File: src/rtl/encoder_8_3_scan_if.sv
// Request/code bus for encoder_8_3_scan: capture controls in, serialised index codes out.
// The master drives the request side; the slave is the encoder.
interface encoder_8_3_scan_if;
  logic       E;
  logic       start;
  logic [7:0] In;
  logic       out_ready;
  logic [2:0] Out;
  logic       out_valid;
  logic       busy;
  logic       done;
  logic       zero;
  logic [3:0] cnt;

  modport master (
    output E, start, In, out_ready,
    input  Out, out_valid, busy, done, zero, cnt
  );

  modport slave (
    input  E, start, In, out_ready,
    output Out, out_valid, busy, done, zero, cnt
  );
endinterface

File: src/rtl/encoder_8_3_scan.sv
// Sequential 8-to-3 priority encoder: captures a request vector and streams the index of
// every set bit, highest first, over a valid/ready handshake.
module encoder_8_3_scan (
  input  logic                  clka,
  input  logic                  rst,
  encoder_8_3_scan_if.slave     bus
);

  typedef enum logic [0:0] {StIdle, StEmit} state_e;

  state_e     state_q;
  logic [7:0] pend_q;
  logic [2:0] out_q;
  logic       out_valid_q;
  logic       busy_q;
  logic       done_q;
  logic       zero_q;
  logic [3:0] cnt_q;
  logic [7:0] pend_cleared;

  function automatic logic [2:0] top_index(input logic [7:0] v);
    logic [2:0] idx;
    idx = 3'd0;
    for (int i = 0; i < 8; i++) begin
      if (v[i]) idx = 3'(i);
    end
    return idx;
  endfunction

  function automatic logic [3:0] popcount(input logic [7:0] v);
    logic [3:0] n;
    n = 4'd0;
    for (int i = 0; i < 8; i++) begin
      n = n + {3'b000, v[i]};
    end
    return n;
  endfunction

  // Pending vector as it will look once the code currently on Out has transferred.
  always_comb begin
    pend_cleared = pend_q & ~(8'd1 << out_q);
  end

  always_ff @(posedge clka) begin
    if (rst) begin
      state_q     <= StIdle;
      pend_q      <= 8'd0;
      out_q       <= 3'd0;
      out_valid_q <= 1'b0;
      busy_q      <= 1'b0;
      done_q      <= 1'b0;
      zero_q      <= 1'b0;
      cnt_q       <= 4'd0;
    end else begin
      done_q <= 1'b0;
      zero_q <= 1'b0;
      case (state_q)
        StIdle: begin
          if (bus.start && bus.E) begin
            pend_q <= bus.In;
            cnt_q  <= popcount(bus.In);
            if (bus.In != 8'd0) begin
              state_q     <= StEmit;
              out_valid_q <= 1'b1;
              busy_q      <= 1'b1;
              out_q       <= top_index(bus.In);
            end else begin
              zero_q <= 1'b1;
            end
          end
        end
        StEmit: begin
          // Abort wins over a transfer on the same edge; Out keeps its last code.
          if (!bus.E) begin
            state_q     <= StIdle;
            pend_q      <= 8'd0;
            out_valid_q <= 1'b0;
            busy_q      <= 1'b0;
          end else if (bus.out_ready) begin
            pend_q <= pend_cleared;
            if (pend_cleared == 8'd0) begin
              state_q     <= StIdle;
              out_valid_q <= 1'b0;
              busy_q      <= 1'b0;
              done_q      <= 1'b1;
            end else begin
              out_q <= top_index(pend_cleared);
            end
          end
        end
        default: state_q <= StIdle;
      endcase
    end
  end

  assign bus.Out       = out_q;
  assign bus.out_valid = out_valid_q;
  assign bus.busy      = busy_q;
  assign bus.done      = done_q;
  assign bus.zero      = zero_q;
  assign bus.cnt       = cnt_q;

endmodule

File: src/flat_wrapper.sv
// flat-port wrapper written by rule: the top's interface ports become plain ports
module encoder_8_3_scan_flat 
  (clka, rst, bus_E, bus_start, bus_In, bus_out_ready, bus_Out, bus_out_valid, bus_busy, bus_done, bus_zero, bus_cnt);
  encoder_8_3_scan_if bus_i ();
  input  logic clka;
  input  logic rst;
  input wire logic [$bits(bus_i.E)-1:0] bus_E;
  input wire logic [$bits(bus_i.start)-1:0] bus_start;
  input wire logic [$bits(bus_i.In)-1:0] bus_In;
  input wire logic [$bits(bus_i.out_ready)-1:0] bus_out_ready;
  output wire logic [$bits(bus_i.Out)-1:0] bus_Out;
  output wire logic [$bits(bus_i.out_valid)-1:0] bus_out_valid;
  output wire logic [$bits(bus_i.busy)-1:0] bus_busy;
  output wire logic [$bits(bus_i.done)-1:0] bus_done;
  output wire logic [$bits(bus_i.zero)-1:0] bus_zero;
  output wire logic [$bits(bus_i.cnt)-1:0] bus_cnt;
  assign bus_i.E = bus_E;
  assign bus_i.start = bus_start;
  assign bus_i.In = bus_In;
  assign bus_i.out_ready = bus_out_ready;
  assign bus_Out = bus_i.Out;
  assign bus_out_valid = bus_i.out_valid;
  assign bus_busy = bus_i.busy;
  assign bus_done = bus_i.done;
  assign bus_zero = bus_i.zero;
  assign bus_cnt = bus_i.cnt;
  encoder_8_3_scan u_core (.clka(clka), .rst(rst), .bus(bus_i));
endmodule
File: config.mk
export PLATFORM = ihp-sg13g2
export DESIGN_NAME = encoder_8_3_scan_flat
export DESIGN_NICKNAME = d
export VERILOG_FILES = /design/src/rtl/encoder_8_3_scan_if.sv /design/src/rtl/encoder_8_3_scan.sv /design/src/flat_wrapper.sv
export SDC_FILE = /design/constraint.sdc
export NUM_CORES = 1
export LEC_CHECK = 0
export BUFFER_PORTS_ARGS = -buffer_cell sg13g2_buf_4
export CORE_UTILIZATION = 53
export CTS_CLUSTER_DIAMETER = 40
export CTS_CLUSTER_SIZE = 6
export DETAILED_ROUTE_END_ITERATION = 10
export GPL_TIMING_DRIVEN = 0
export HOLD_SLACK_MARGIN = 0.02
export PLACE_DENSITY_LB_ADDON = 0.2
export SYNTH_ARGS = -nofsm -noshare
export SYNTH_HDL_FRONTEND = slang
export SYNTH_SLANG_ARGS = --single-unit
File: constraint.sdc
create_clock -name clka -period 1.2 [get_ports clka]
set_input_delay 0.24 -clock clka [delete_from_list [all_inputs] [get_ports clka]]
set_output_delay 0.24 -clock clka [all_outputs]
set_load 0.01 [all_outputs]
### Word-level counts from Yosys, hierarchy flattened

Cells that the tools add are included.

* register bits: 19
* output and inout port bits: 11
* logic and storage cells: 75
* input bits: 13

* shifts and indexed selects: 1
* add/subtract/negate cells: 7
* multiplexer cells: 38
* reductions and logical operators: 9
* bitwise logic cells: 6
* equality and inequality tests: 7

Operator list (count)
* 3-bit 2-to-1 mux: 13
* 4-bit by 1-bit adder with 4-bit output: 6
* 8-bit 2-to-1 mux: 3
* 8-bit case mux with 2 select lines: 1
* 1-bit 2-to-1 mux: 14
* 8-bit AND: 1
* 8-bit logical NOT: 1
* 2-bit 2-to-1 mux: 4
* 8-bit inverter: 1
* 8-bit nonzero test: 1
* 1-bit by 3-bit << shifter with 8-bit output (first input constant): 1
* 2-bit != test (second input constant): 3
* 3-bit != test (second input constant): 2
* 3-bit case mux with 2 select lines: 1
* 5-bit AND reduction: 1
* 2-bit by 1-bit != test with 1-bit output (second input constant): 2
* 1-bit inverter: 4
* 1-bit case mux with 2 select lines: 2
* 2-bit AND reduction: 2
* 4-bit AND reduction: 1
* 4-bit OR reduction: 1
* 3-bit OR reduction: 1
* 1-bit by 1-bit adder with 2-bit output: 1
* 1-bit logical AND: 1

### Logic depth before layout (Yosys ltp)

Gate-level depths: netlist of the first run.

* word-level depth: 14
* depth in mapped cells: 8
* mapped depth without buffers: 6

### Worst setup path after synthesis of the first run

OpenSTA, ideal clock, no wires.

* path kind: register to register
* start: register u_core.out_q[1], in the netlist u_core.bus.Out[1]
* end: register u_core.out_q[1], in the netlist u_core.bus.Out[1]
* clock period less this slack: 1.304 ns
* library setup time: 0.122 ns
* cell stages (with the launch flop): 8
* arrival: 1.182 ns
* setup slack: -0.104 ns
* cells stage by stage: dfrbpq_1 -> buf_16 -> nand2b_2 -> or3_1 -> a22oi_1 -> nand3_1 -> a22oi_1 -> mux2_1

* word-level cells in the longest chain between the ends: 13

Ends and longest elaborated chain
* start, declared: line encoder_8_3_scan.sv:13 `logic [2:0] out_q;`
* start signal, assigned: line encoder_8_3_scan.sv:66 `out_q <= top_index(bus.In);`
* start signal, assigned: line encoder_8_3_scan.sv:87 `out_q <= top_index(pend_cleared);`
* 1-bit by 3-bit << shifter with 8-bit output (*): line encoder_8_3_scan.sv:41 `pend_cleared = pend_q & ~(8'd1 << out_q);`
* 8-bit inverter (*): line encoder_8_3_scan.sv:41
* 8-bit AND (*): line encoder_8_3_scan.sv:41
* 2-bit 2-to-1 mux (2 in series): line encoder_8_3_scan.sv:25 `if (v[i]) idx = 3'(i);`
* 3-bit 2-to-1 mux (4 in series): line encoder_8_3_scan.sv:25
* 3-bit 2-to-1 mux: line encoder_8_3_scan.sv:81 `if (pend_cleared == 8'd0) begin`
* 3-bit 2-to-1 mux: line encoder_8_3_scan.sv:79 `end else if (bus.out_ready) begin`
* 3-bit 2-to-1 mux: line encoder_8_3_scan.sv:74 `if (!bus.E) begin`
* 3-bit case mux with 2 select lines: line encoder_8_3_scan.sv:57 `case (state_q)`

Every way passes the cells marked *; elsewhere a longest branch is shown, timed or not. The select of a mux whose other input is x is not followed.
A chain may end at the register's enable or synchronous reset.

### Final worst setup path of the first run

* start: register u_core.out_q[1], in the netlist u_core.bus.Out[1]
* end: register u_core.out_q[2], in the netlist u_core.bus.Out[2]

* word-level cells in the longest chain between the ends: 11

Ends and longest elaborated chain (line)
* 1-bit by 3-bit << shifter with 8-bit output (*): encoder_8_3_scan.sv:41
* 8-bit inverter (*): encoder_8_3_scan.sv:41
* 8-bit AND (*): encoder_8_3_scan.sv:41
* 3-bit 2-to-1 mux (4 in series): encoder_8_3_scan.sv:25
* 3-bit 2-to-1 mux: encoder_8_3_scan.sv:81
* 3-bit 2-to-1 mux: encoder_8_3_scan.sv:79
* 3-bit 2-to-1 mux: encoder_8_3_scan.sv:74
* 3-bit case mux with 2 select lines: encoder_8_3_scan.sv:57

Marked as above.

==> key figures, run 1 <==
Synth
  • Synth warn: 1
  • Syn_area_per_cell: about 13 µm²
  • Post-Syn Area: between 2000 and 3000 µm²
  • Flops & latches, synth: 19
  • Share of the yosys chip area belonging to registers: a little under a third
  • Syn Inst Count: 226
  • Yosys cell types: 31
  • Most used flip-flop cell after synthesis: dfrbpq_1

Global route
  • Maximum number of pins on one net before global-route repair: 9
  • Antenna violations before repair: 0
  • GR Util Metal4: 0.923%
  • GRT Metal2 Usage: between 20% and 30%
  • Metal3 global-route usage: 10.8%
  • First-pass GRT wire length: 11.1 mm
  • Vias in the first global route: between 1,500 and 2,000
  • Most Used Layer, Global Route: Metal2
  • Overflow after GRT: 0
  • GRT Overall Usage: under 10%

Floorplan
  • Initial core utilization: between 50% and 60%
  • Row count: 19
  • Die extent in y: roughly 110 µm
  • DIE AREA: ~12,000 µm²
  • Die width: 110 µm
  • Ports: 24
  • Core Box Area: approximately 5300 µm²
  • Well Taps: 0

Pwr
  • Maximum VDD drop: between 4000 and 5000 µV
  • P_int: about 1300 µW
  • Sw frac: between 20% and 30%
  • Pwr per Cell Area: between 400 and 500 nW/µm²
  • Flop pwr share: 53.7%
  • Logic pwr share: between 20% and 30%
  • Clock power share: 18.7%
  • Leak Pwr: approximately 0.11 µW
  • Switch Pwr: around 400 µW
  • Pwr Total: 1730 µW

Detailed routing
  • First drt pass iteration count: 4
  • DRT iter0 DRCs: approximately 160
  • Detailed-route via count: about 2,000
  • DRT Wirelength: roughly 7.1 mm
  • Avg WL per Cell: between 20 and 25 µm
  • Vias per cell: roughly 6.2
  • Antenna-violating nets left: 0
  • DRC errors left: 0

STA
  • Relative slew slack: 90.3%
  • Final hold vios: 0
  • Tmin final: around 1.4 ns
  • Post-Route Skew: 0.00812 ns
  • Final period util: 116%
  • Final setup violation count: 6
  • Final slew viol count: 0
  • Max-fanout violation count: 0
  • WHS: roughly 0.28 ns
  • RSZ-0062 raised after global routing: true
  • Tightest Pin Transition: 0.243 ns
  • Max Fclk: roughly 720 MHz
  • Final worst setup slack: -0.186 ns

Worst setup path
  • Path length in cells of the critical path: 8
  • CP endpoint kind: register
  • RR Startpoint: u_core.bus.Out[1]$_SDFFE_PP0P_
  • CP delay by family, top: compound AO/OA/AOI/OAI gates
  • Max incr delay on CP: 0.21 ns
  • CP Cell Sequence: buf_2 -> nand3b_1 -> a21o_1 -> a22oi_1 -> nand3_1 -> a22oi_1 -> buf_2 -> mux2_1
  • Crit path buf inv count: 2
  • Req. time, crit path: around 1.3 ns
  • CP max FO: 3
  • Worst reg2reg path depth: 8
  • Critical Path Source Type: register
  • Register-to-Register Setup Slack: -0.19 ns
  • Crit Path Class: reg -> reg
  • CP Data Arrival Time: 1.46 ns
  • Worst path slowest cell: dfrbpq_2
  • Reg-to-reg critical path endpoint: u_core.bus.Out[2]$_SDFFE_PP0P_

Worst hold path
  • Worst Min Path Start: bus_out_ready
  • Worst hold path class: in -> reg
  • Hold Path End: u_core.bus.done$_SDFF_PP0_
  • Cell count of the worst hold path: 3

Clocking
  • CTS tree: done
  • Post-CTS Hold Buffers: 0
  • Clock buffer depth: 2
  • Register clock-pin slew on the reported worst setup and hold paths: ~0.04 ns
  • Worst-Skew Late Latency: ~0.19 ns
  • H-Tree Depth: 2
  • Clk sink count: 19
  • CTS Buf Count: 5
  • Root Buffer: buf_4

Final layout
  • Synth-to-Final Area Change: 36.9%
  • Post-route cell area: about 4000 µm²
  • Antenna Cells: 0
  • Fill cells: 245
  • Share of cells above drive strength 1: between 10% and 20%
  • Fin util: approximately three quarters
  • Nets: ~330

Placement
  • Gpl congestion: between 0.4 and 0.5
  • IO buf count: 23
  • Pre-CTS WS: -0.399 ns
  • DP Area: 3520 µm²
  • DP Wirelength: about 5.0 mm

Run status
  • Status: finished, violations left
  • Failing checks: setup timing

Job
  • Max-Cap Viols: 0
worst register-to-register path, stage delays in order, from the launching register on:
cell	delay (ns)
dfrbpq_2	0.21
buf_2	0.08
nand3b_1	0.17
a21o_1	0.17
a22oi_1	0.12
nand3_1	0.14
a22oi_1	0.10
buf_2	0.12
mux2_1	0.16
worst max-delay path by stage:
stage | to | slack, ns | start
finish | u_core.bus.Out[2]$_SDFFE_PP0P_ | -0.19 | u_core.bus.Out[1]$_SDFFE_PP0P_
global route | u_core.bus.out_valid$_SDFFE_PP0P_ | -0.22 | u_core.bus.Out[1]$_SDFFE_PP0P_
CTS | u_core.bus.Out[2]$_SDFFE_PP0P_ | -0.11 | u_core.bus.Out[1]$_SDFFE_PP0P_
floorplan | u_core.bus.Out[1]$_SDFFE_PP0P_ | -0.09 | u_core.bus.Out[1]$_SDFFE_PP0P_
global placement | u_core.bus.cnt[1]$_SDFFE_PP0P_ | -0.30 | bus_In[7]
detailed placement | u_core.bus.cnt[3]$_SDFFE_PP0P_ | -0.40 | bus_In[4]
power by group through the flow:
stage	Sequential, µW	Combinational [µW]	Clock [µW]
after floorplan	934	248	0
after global placement	935	359	0
after detailed placement	936	376	0
after CTS	926	430	331
after global routing	931	514	362
final	929	477	324
cells in the mapped netlist (2+ instances only):
cell      instances  area share (%)
a21o_1            9             3.9
a21oi_1          18             5.5
a221oi_1          7             3.4
a22oi_1           9             3.3
and2_1            5             1.5
buf_1            14             3.4
dfrbpq_1         19              32
inv_1            14             2.6
mux2_1            4             2.5
nand2_1          23             5.7
nand3_1           7             2.2
nand3b_1          6             2.6
nor2_1           17             4.2
nor2b_1           6             1.8
nor3_1           12             3.7
nor4_1            4             1.5
o21ai_1          24             7.4
or2_1             6             1.8
or3_1             2            0.86
or4_1             2            0.98
xnor2_1           7             3.4
xor2_1            2            0.98
layer usage:
| metal | wire, µm | vias up |
|---|---|---|
| Metal1 | - | 964 |
| Metal2 | 3620 | 873 |
| Metal3 | 2800 | 115 |
| Metal4 | 659 | 0 |
| Metal5 | 0 | - |
metrics by stage:
step	instances	TNS (ns)
finish	314	-0.984
detailed placement	281	-3.74
floorplan	244	-0.434
global placement	267	-2.41
global route	314	-1.19
CTS	301	-0.524
cells by family after synthesis:
logic type / after synthesis / synth area share (%)
DFF: 19 / 31.5
and+or+nand+nor: 94 / 28.5
AOI/OAI and AO/OA: 67 / 23.5
other: 1 / 0.246
xor gates and xnor gates: 9 / 4.43
muxes: 5 / 3.13
buffers and inverters: 31 / 8.61
layout by cell type (no fill, tap or decap), types with 2 or more instances in the layout:
master / netlist / routed
a21oi_1: 18 / 17
a221oi_1: 7 / 7
buf_16: 1 / 3
or2_1: 6 / 6
buf_4: 0 / 30
dfrbpq_2: 0 / 4
buf_2: 0 / 9
nor3_1: 12 / 12
xnor2_1: 7 / 7
a21o_1: 9 / 9
o21ai_1: 24 / 24
xor2_1: 2 / 2
tiehi: 1 / 19
nand3b_1: 6 / 6
or3_1: 2 / 2
nor4_2: 0 / 2
buf_8: 1 / 7
nor4_1: 4 / 2
nand2_1: 23 / 22
and2_1: 5 / 5
nor2_1: 17 / 15
nor2b_1: 6 / 6
buf_1: 14 / 36
nor2_2: 0 / 2
a22oi_1: 9 / 9
mux2_1: 4 / 4
inv_1: 14 / 15
or4_1: 2 / 2
nand3_1: 7 / 7
dfrbpq_1: 19 / 15
sequential cells by signal (all words and copies together), names as in the netlist:
signal / count
u_core.bus.Out: 3
u_core.bus.done: 1
u_core.bus.cnt: 4
u_core.bus.zero: 1
u_core.pend_q: 8
u_core.bus.out_valid: 1
u_core.state_q: 1
what timing repair did:
| action | CTS | global route |
|---|---|---|
| setup endpoints to repair | 17 | 18 |
| pin swaps | 12 | 15 |
| setup buffers | 14 | 16 |
| gates resized for setup | 27 | 20 |
final cells by class:
type / instances / area, µm² / area share [%]
tie: 19 / 138 / 3.41
clock buffer: 7 / 87.1 / 2.15
buffer: 12 / 160 / 3.95
timing repair buffer: 66 / 833 / 20.6
sequential: 19 / 938 / 23.2
inverter: 15 / 83.5 / 2.06
multi-input combinational: 175 / 1800 / 44.5
clock inverter: 1 / 5.44 / 0.135
Note: power is estimated with default switching activity, not from simulation.
==> run 2: changes to the inputs <==
--- a/config.mk
+++ b/config.mk
@@ -10,9 +10,11 @@
 export CTS_CLUSTER_DIAMETER = 40
 export CTS_CLUSTER_SIZE = 6
 export DETAILED_ROUTE_END_ITERATION = 10
+export GPL_ROUTABILITY_DRIVEN = 1
 export GPL_TIMING_DRIVEN = 0
 export HOLD_SLACK_MARGIN = 0.02
 export PLACE_DENSITY_LB_ADDON = 0.2
+export SETUP_SLACK_MARGIN = 0.05
 export SYNTH_ARGS = -nofsm -noshare
 export SYNTH_HDL_FRONTEND = slang
 export SYNTH_SLANG_ARGS = --single-unit
==> key figures, run 2 (synthesis results as in run 1) <==
STA
  • RSZ-0062 raised after global routing: true
  • Post-Route Skew: 0.00707 ns
  • Tmin final: ~1.4 ns
  • Final period util: 118%
  • Max-fanout violation count: 0
  • Tightest Pin Transition: 0.235 ns
  • Final hold vios: 0
  • Final worst setup slack: -0.215 ns
  • Relative slew slack: 90.6%
  • Final slew viol count: 0
  • Max Fclk: around 700 MHz
  • Final setup violation count: 8

Worst hold path
  • Hold Path End: u_core.bus.done$_SDFF_PP0_
  • Worst Min Path Start: bus_out_ready
  • Cell count of the worst hold path: 3
  • Worst hold path class: in -> reg

Floorplan
  • Row count: 19
  • Ports: 24
  • Core Box Area: between 5000 and 6000 µm²
  • Well Taps: 0
  • Initial core utilization: 55.6%
  • Die width: about 110 µm
  • DIE AREA: 12,000 µm²
  • Die extent in y: 110 µm

Worst setup path
  • Req. time, crit path: about 1.3 ns
  • Reg-to-reg critical path endpoint: u_core.bus.Out[2]$_SDFFE_PP0P_
  • RR Startpoint: u_core.bus.Out[1]$_SDFFE_PP0P_
  • CP endpoint kind: register
  • Crit Path Class: reg -> reg
  • CP Cell Sequence: buf_2 -> nand3b_1 -> a21o_1 -> a22oi_1 -> nand3_1 -> a22oi_1 -> buf_2 -> mux2_1
  • CP max FO: 3
  • Worst reg2reg path depth: 8
  • CP Data Arrival Time: approximately 1.5 ns
  • CP delay by family, top: compound AO/OA/AOI/OAI gates
  • Critical Path Source Type: register
  • Worst path slowest cell: dfrbpq_2
  • Register-to-Register Setup Slack: -0.21 ns
  • Crit path buf inv count: 2
  • Max incr delay on CP: roughly 0.2 ns

Run status
  • Status: finished, violations left
  • Failing checks: setup timing

Global route
  • First-pass GRT wire length: roughly 12 mm
  • Maximum number of pins on one net before global-route repair: 9
  • Vias in the first global route: about 1,900
  • GRT Overall Usage: under 10%
  • Antenna violations before repair: 0
  • Overflow after GRT: 0

Detailed routing
  • WL Metal4: a little over 1 mm
  • DRC errors left: 0
  • Metal3 wire len: 3.25 mm
  • Detailed-route via count: 2,102
  • Vias per cell: 6.37
  • Antenna-violating nets left: 0
  • DRT Wirelength: ~8.2 mm
  • Avg WL per Cell: between 20 and 25 µm
  • Wl on Metal2: 3.96 mm
  • DRT iter0 DRCs: roughly 250
  • First drt pass iteration count: 4

Pwr
  • P_int: 1370 µW
  • Pwr per Cell Area: 410 nW/µm²
  • Sw frac: 24.1%
  • Leak Pwr: slightly below 0.1 µW
  • Switch Pwr: between 400 and 500 µW
  • Flop pwr share: 51.3%
  • Clock power share: 16.6%
  • Logic pwr share: 32.2%
  • Pwr Total: approximately 1800 µW
  • Maximum VDD drop: around 7300 µV

Placement
  • Placed insts: about 280
  • IO buf count: 23
  • DP Wirelength: between 5 and 6 mm
  • Gpl congestion: between 0.4 and 0.5
  • DP Area: between 3000 and 4000 µm²

Clocking
  • Worst-Skew Late Latency: 0.19 ns
  • Clock buffer depth: 2
  • CTS Buf Count: 5
  • Clk sink count: 19
  • CTS tree: done
  • Register clock-pin slew on the reported worst setup and hold paths: roughly 0.040 ns
  • H-Tree Depth: 2
  • Root Buffer: buf_4
  • Post-CTS Hold Buffers: 0

Final layout
  • Antenna Cells: 0
  • Max reg flops: 8
  • Nets: approximately 340
  • Fin cells: 330
  • Reg with most FFs: u_core.pend_q
  • Fin util: 83.3%
  • Share of cells above drive strength 1: between 20 and 25%
  • Commonest non-fill, non-tap cell in the layout: buf_1
  • Fill cells: 213
  • Commonest cells after routing, fill and taps aside: buf_1, buf_4, o21ai_1
  • Post-route cell area: approximately 4400 µm²
  • Synth-to-Final Area Change: 49.8%

Job
  • Max-Cap Viols: 0
run 2: layout make-up:
type / count / area, µm² / share of cell area [%]
Tie cell: 19 / 138 / 3.12
Sequential cell: 19 / 938 / 21.2
Buffer: 15 / 259 / 5.87
Clock buffer: 5 / 72.6 / 1.64
Multi-Input combinational cell: 175 / 1840 / 41.6
Inverter: 15 / 83.5 / 1.89
Clock inverter: 1 / 5.44 / 0.123
Timing Repair Buffer: 81 / 1090 / 24.6
run 2: metal layers:
layer	track usage (%)	up-vias	part of all wire, %
Metal4	0.963	6	12
Metal2	23.7	947	48
Metal5	0	-	0.39
Metal1	-	1003	-
Metal3	11.3	146	39
run 2: per-stage QoR:
step	setup TNS [ns]	setup slack (ns)	hold WS, ns
global placement	-2.39	-0.299	0.295
floorplan	-0.433	-0.0884	0.283
detailed placement	-4.05	-0.463	0.294
finish	-1.11	-0.215	0.280
CTS	-0.443	-0.0953	0.268
global route	-2.02	-0.312	0.289
run 2: power groups by stage:
| stage | logic (µW) | clock network [µW] | registers, µW |
|---|---|---|---|
| floorplan | 248 | 0 | 934 |
| global placement | 359 | 0 | 935 |
| detailed placement | 378 | 0 | 936 |
| CTS | 483 | 306 | 929 |
| global route | 624 | 332 | 932 |
| finish | 583 | 300 | 929 |
run 2: worst max-delay path by stage:
stage,from,to,slack [ns],depth (start not counted)
floorplan,u_core.bus.Out[1]$_SDFFE_PP0P_,u_core.bus.Out[1]$_SDFFE_PP0P_,-0.09,7
global placement,bus_In[7],u_core.bus.cnt[1]$_SDFFE_PP0P_,-0.30,7
detailed placement,bus_In[4],u_core.bus.cnt[3]$_SDFFE_PP0P_,-0.46,9
CTS,u_core.bus.Out[1]$_SDFFE_PP0P_,u_core.bus.Out[1]$_SDFFE_PP0P_,-0.1,9
global route,u_core.bus.Out[1]$_SDFFE_PP0P_,u_core.bus.Out[1]$_SDFFE_PP0P_,-0.31,8
finish,u_core.bus.Out[1]$_SDFFE_PP0P_,u_core.bus.Out[2]$_SDFFE_PP0P_,-0.21,8
run 2: worst reg2reg max path: cells and delay by family (launching register included):
| family | cells | stage delay (ns) |
|---|---|---|
| buffers and inverters | 2 | 0.21 |
| multiplexers | 1 | 0.16 |
| AND/OR/NAND/NOR | 2 | 0.32 |
| flip-flops | 1 | 0.20 |
| AO/OA/AOI/OAI | 3 | 0.41 |
run 2: what timing repair did:
item	CTS	global route
resized for setup	47	23
setup buffers	27	17
endpoints found under the setup margin	17	18
cloned	0	0
pin swaps	17	26
==> run 3: changes to the inputs <==
--- a/config.mk
+++ b/config.mk
@@ -14,7 +14,9 @@
 export GPL_TIMING_DRIVEN = 0
 export HOLD_SLACK_MARGIN = 0.02
 export PLACE_DENSITY_LB_ADDON = 0.2
+export RECOVER_POWER = 50
 export SETUP_SLACK_MARGIN = 0.05
+export SLEW_MARGIN = 40
 export SYNTH_ARGS = -nofsm -noshare
 export SYNTH_HDL_FRONTEND = slang
 export SYNTH_SLANG_ARGS = --single-unit
==> key figures, run 3 (synthesis results as in run 1) <==
Clocking
  • Clock buffer depth: 2
  • Post-CTS Hold Buffers: 0
  • Root Buffer: buf_4
  • H-Tree Depth: 2
  • CTS Buf Count: 5
  • Register clock-pin slew on the reported worst setup and hold paths: approximately 0.040 ns
  • Worst-Skew Late Latency: 0.19 ns
  • CTS tree: done
  • Clk sink count: 19

Final layout
  • Antenna Cells: 0
  • Commonest cells after routing, fill and taps aside: buf_1, o21ai_1, nand2_1
  • Nets: between 300 and 400
  • Reg with most FFs: u_core.pend_q
  • Fin cells: 330
  • Fill cells: 213
  • Post-route cell area: between 4000 and 5000 µm²
  • Share of cells above drive strength 1: about 20%
  • Max reg flops: 8
  • Commonest non-fill, non-tap cell in the layout: buf_1
  • Synth-to-Final Area Change: 49.8%

Global route
  • GRT Overall Usage: around 8.5%
  • Overflow after GRT: 0
  • Maximum number of pins on one net before global-route repair: 9
  • First-pass GRT wire length: 11.6 mm
  • Vias in the first global route: roughly 1,900
  • Antenna violations before repair: 0

Worst setup path
  • Max incr delay on CP: ~0.20 ns
  • CP endpoint kind: register
  • CP Cell Sequence: buf_2 -> nand3b_1 -> a21o_1 -> a22oi_1 -> nand3_1 -> a22oi_1 -> buf_2 -> mux2_1
  • CP max FO: 3
  • Worst reg2reg path depth: 8
  • Req. time, crit path: ~1.3 ns
  • CP Data Arrival Time: 1.48 ns
  • Worst path slowest cell: dfrbpq_2
  • Crit path to: u_core.bus.Out[1]$_SDFFE_PP0P_
  • Crit Path Class: reg -> reg
  • RR Startpoint: u_core.bus.Out[1]$_SDFFE_PP0P_
  • Register-to-Register Setup Slack: -0.21 ns
  • Reg-to-reg critical path endpoint: u_core.bus.Out[1]$_SDFFE_PP0P_
  • Worst Setup SP: u_core.bus.Out[1]$_SDFFE_PP0P_
  • Critical Path Source Type: register

Pwr
  • P_int: roughly 1400 µW
  • Maximum VDD drop: between 7000 and 8000 µV
  • Sw frac: between 20% and 30%
  • Switch Pwr: around 440 µW
  • Pwr per Cell Area: roughly 400 nW/µm²
  • Flop pwr share: between 50% and 60%
  • Leak Pwr: approximately 0.095 µW
  • Pwr Total: roughly 1800 µW
  • Logic pwr share: about a third
  • Clock power share: 16.6%

Floorplan
  • Core Box Area: around 5300 µm²
  • Row count: 19
  • DIE AREA: between 10,000 and 15,000 µm²
  • Initial core utilization: about 56%
  • Well Taps: 0
  • Die width: around 110 µm
  • Ports: 24
  • Die extent in y: 110 µm

STA
  • Max Fclk: 707 MHz
  • Final period util: 118%
  • Relative slew slack: 90.5%
  • Final worst setup slack: -0.214 ns
  • Total negative slack: -1.13 ns
  • RSZ-0062 raised after global routing: true
  • Tightest Pin Transition: approximately 0.24 ns
  • Tmin final: between 1 and 1.5 ns
  • Final setup violation count: 8
  • Final slew viol count: 0
  • Final hold vios: 0
  • Max-fanout violation count: 0
  • Post-Route Skew: 0.00712 ns

Detailed routing
  • DRC errors left: 0
  • First drt pass iteration count: 4
  • DRT iter0 DRCs: between 200 and 250
  • Detailed-route via count: about 2,100
  • Avg WL per Cell: 25.2 µm
  • DRT Wirelength: 8.31 mm
  • Vias per cell: around 6.4
  • Antenna-violating nets left: 0

Placement
  • DP Wirelength: roughly 5 mm
  • IO buf count: 23
  • DP Area: 3520 µm²
  • Placed insts: roughly 280
  • Gpl congestion: between 0.4 and 0.5

Run status
  • Status: finished, violations left
  • Failing checks: setup timing

Worst hold path
  • Worst hold path class: in -> reg

Job
  • Max-Cap Viols: 0
-- run 3: changes by cell type in the layout (fill, tap and decap cells not counted), sizes merged --
cell | previous run | this run
dlygate4sd2 | 0 | 8
buf | 101 | 93
-- run 3: worst min path at each step --
stage,from,cells after the start,end
detailed placement,u_core.bus.cnt[3]$_SDFFE_PP0P_,2,u_core.bus.cnt[3]$_SDFFE_PP0P_
floorplan,u_core.pend_q[6]$_SDFFE_PP0P_,2,u_core.pend_q[6]$_SDFFE_PP0P_
CTS,bus_out_ready,3,u_core.bus.done$_SDFF_PP0_
finish,bus_out_ready,3,u_core.bus.done$_SDFF_PP0_
global placement,u_core.bus.cnt[3]$_SDFFE_PP0P_,2,u_core.bus.cnt[3]$_SDFFE_PP0P_
global route,bus_out_ready,3,u_core.bus.done$_SDFF_PP0_
-- run 3: through the flow --
step                      worst slack (ns)  utilization, %  hold slack (ns)
after floorplan                    -0.0884               -            0.283
after global placement              -0.299            64.4            0.295
after detailed placement            -0.463            66.3            0.294
after CTS                          -0.0953            78.1            0.268
after global routing                -0.312            83.3            0.289
final                               -0.214            83.3            0.282
-- run 3: layer usage --
metal / wire length (µm) / global-route usage (%) / vias to the layer above
Metal1: - / - / 999
Metal2: 3890 / 23.7 / 935
Metal3: 3200 / 11.3 / 175
Metal4: 1180 / 0.963 / 8
Metal5: 34 / 0 / -
-- run 3: worst max-delay path, delay by kind of cell (launching register included) --
kind	cells	cell delay [ns]
multiplexers	1	0.15
flip-flops	1	0.20
AO/OA/AOI/OAI	3	0.41
AND/OR/NAND/NOR	2	0.33
buffers and inverters	2	0.21
-- run 3: layout make-up --
type                            count  area (µm²)  share of cell area [%]
Buffer                             15         259                    5.87
Clock buffer                        5        72.6                    1.64
Clock inverter                      1        5.44                   0.123
Inverter                           15        83.5                    1.89
Multi-Input combinational cell    175        1840                    41.6
Sequential cell                    19         938                    21.2
Tie cell                           19         138                    3.12
Timing Repair Buffer               81        1090                    24.6
-- run 3: timing repair --
action                     in CTS  in global routing
setup buffers                  27                 17
gates resized for setup        47                 23
pin swaps                      17                 26
setup endpoints to repair      17                 18
hold endpoints to repair        0                  0
-- run 3: power groups by stage --
stage	Clock, µW	Combinational (µW)	Sequential, µW
floorplan	0	248	934
global placement	0	359	935
detailed placement	0	378	936
CTS	306	483	929
global route	332	621	931
finish	301	580	928
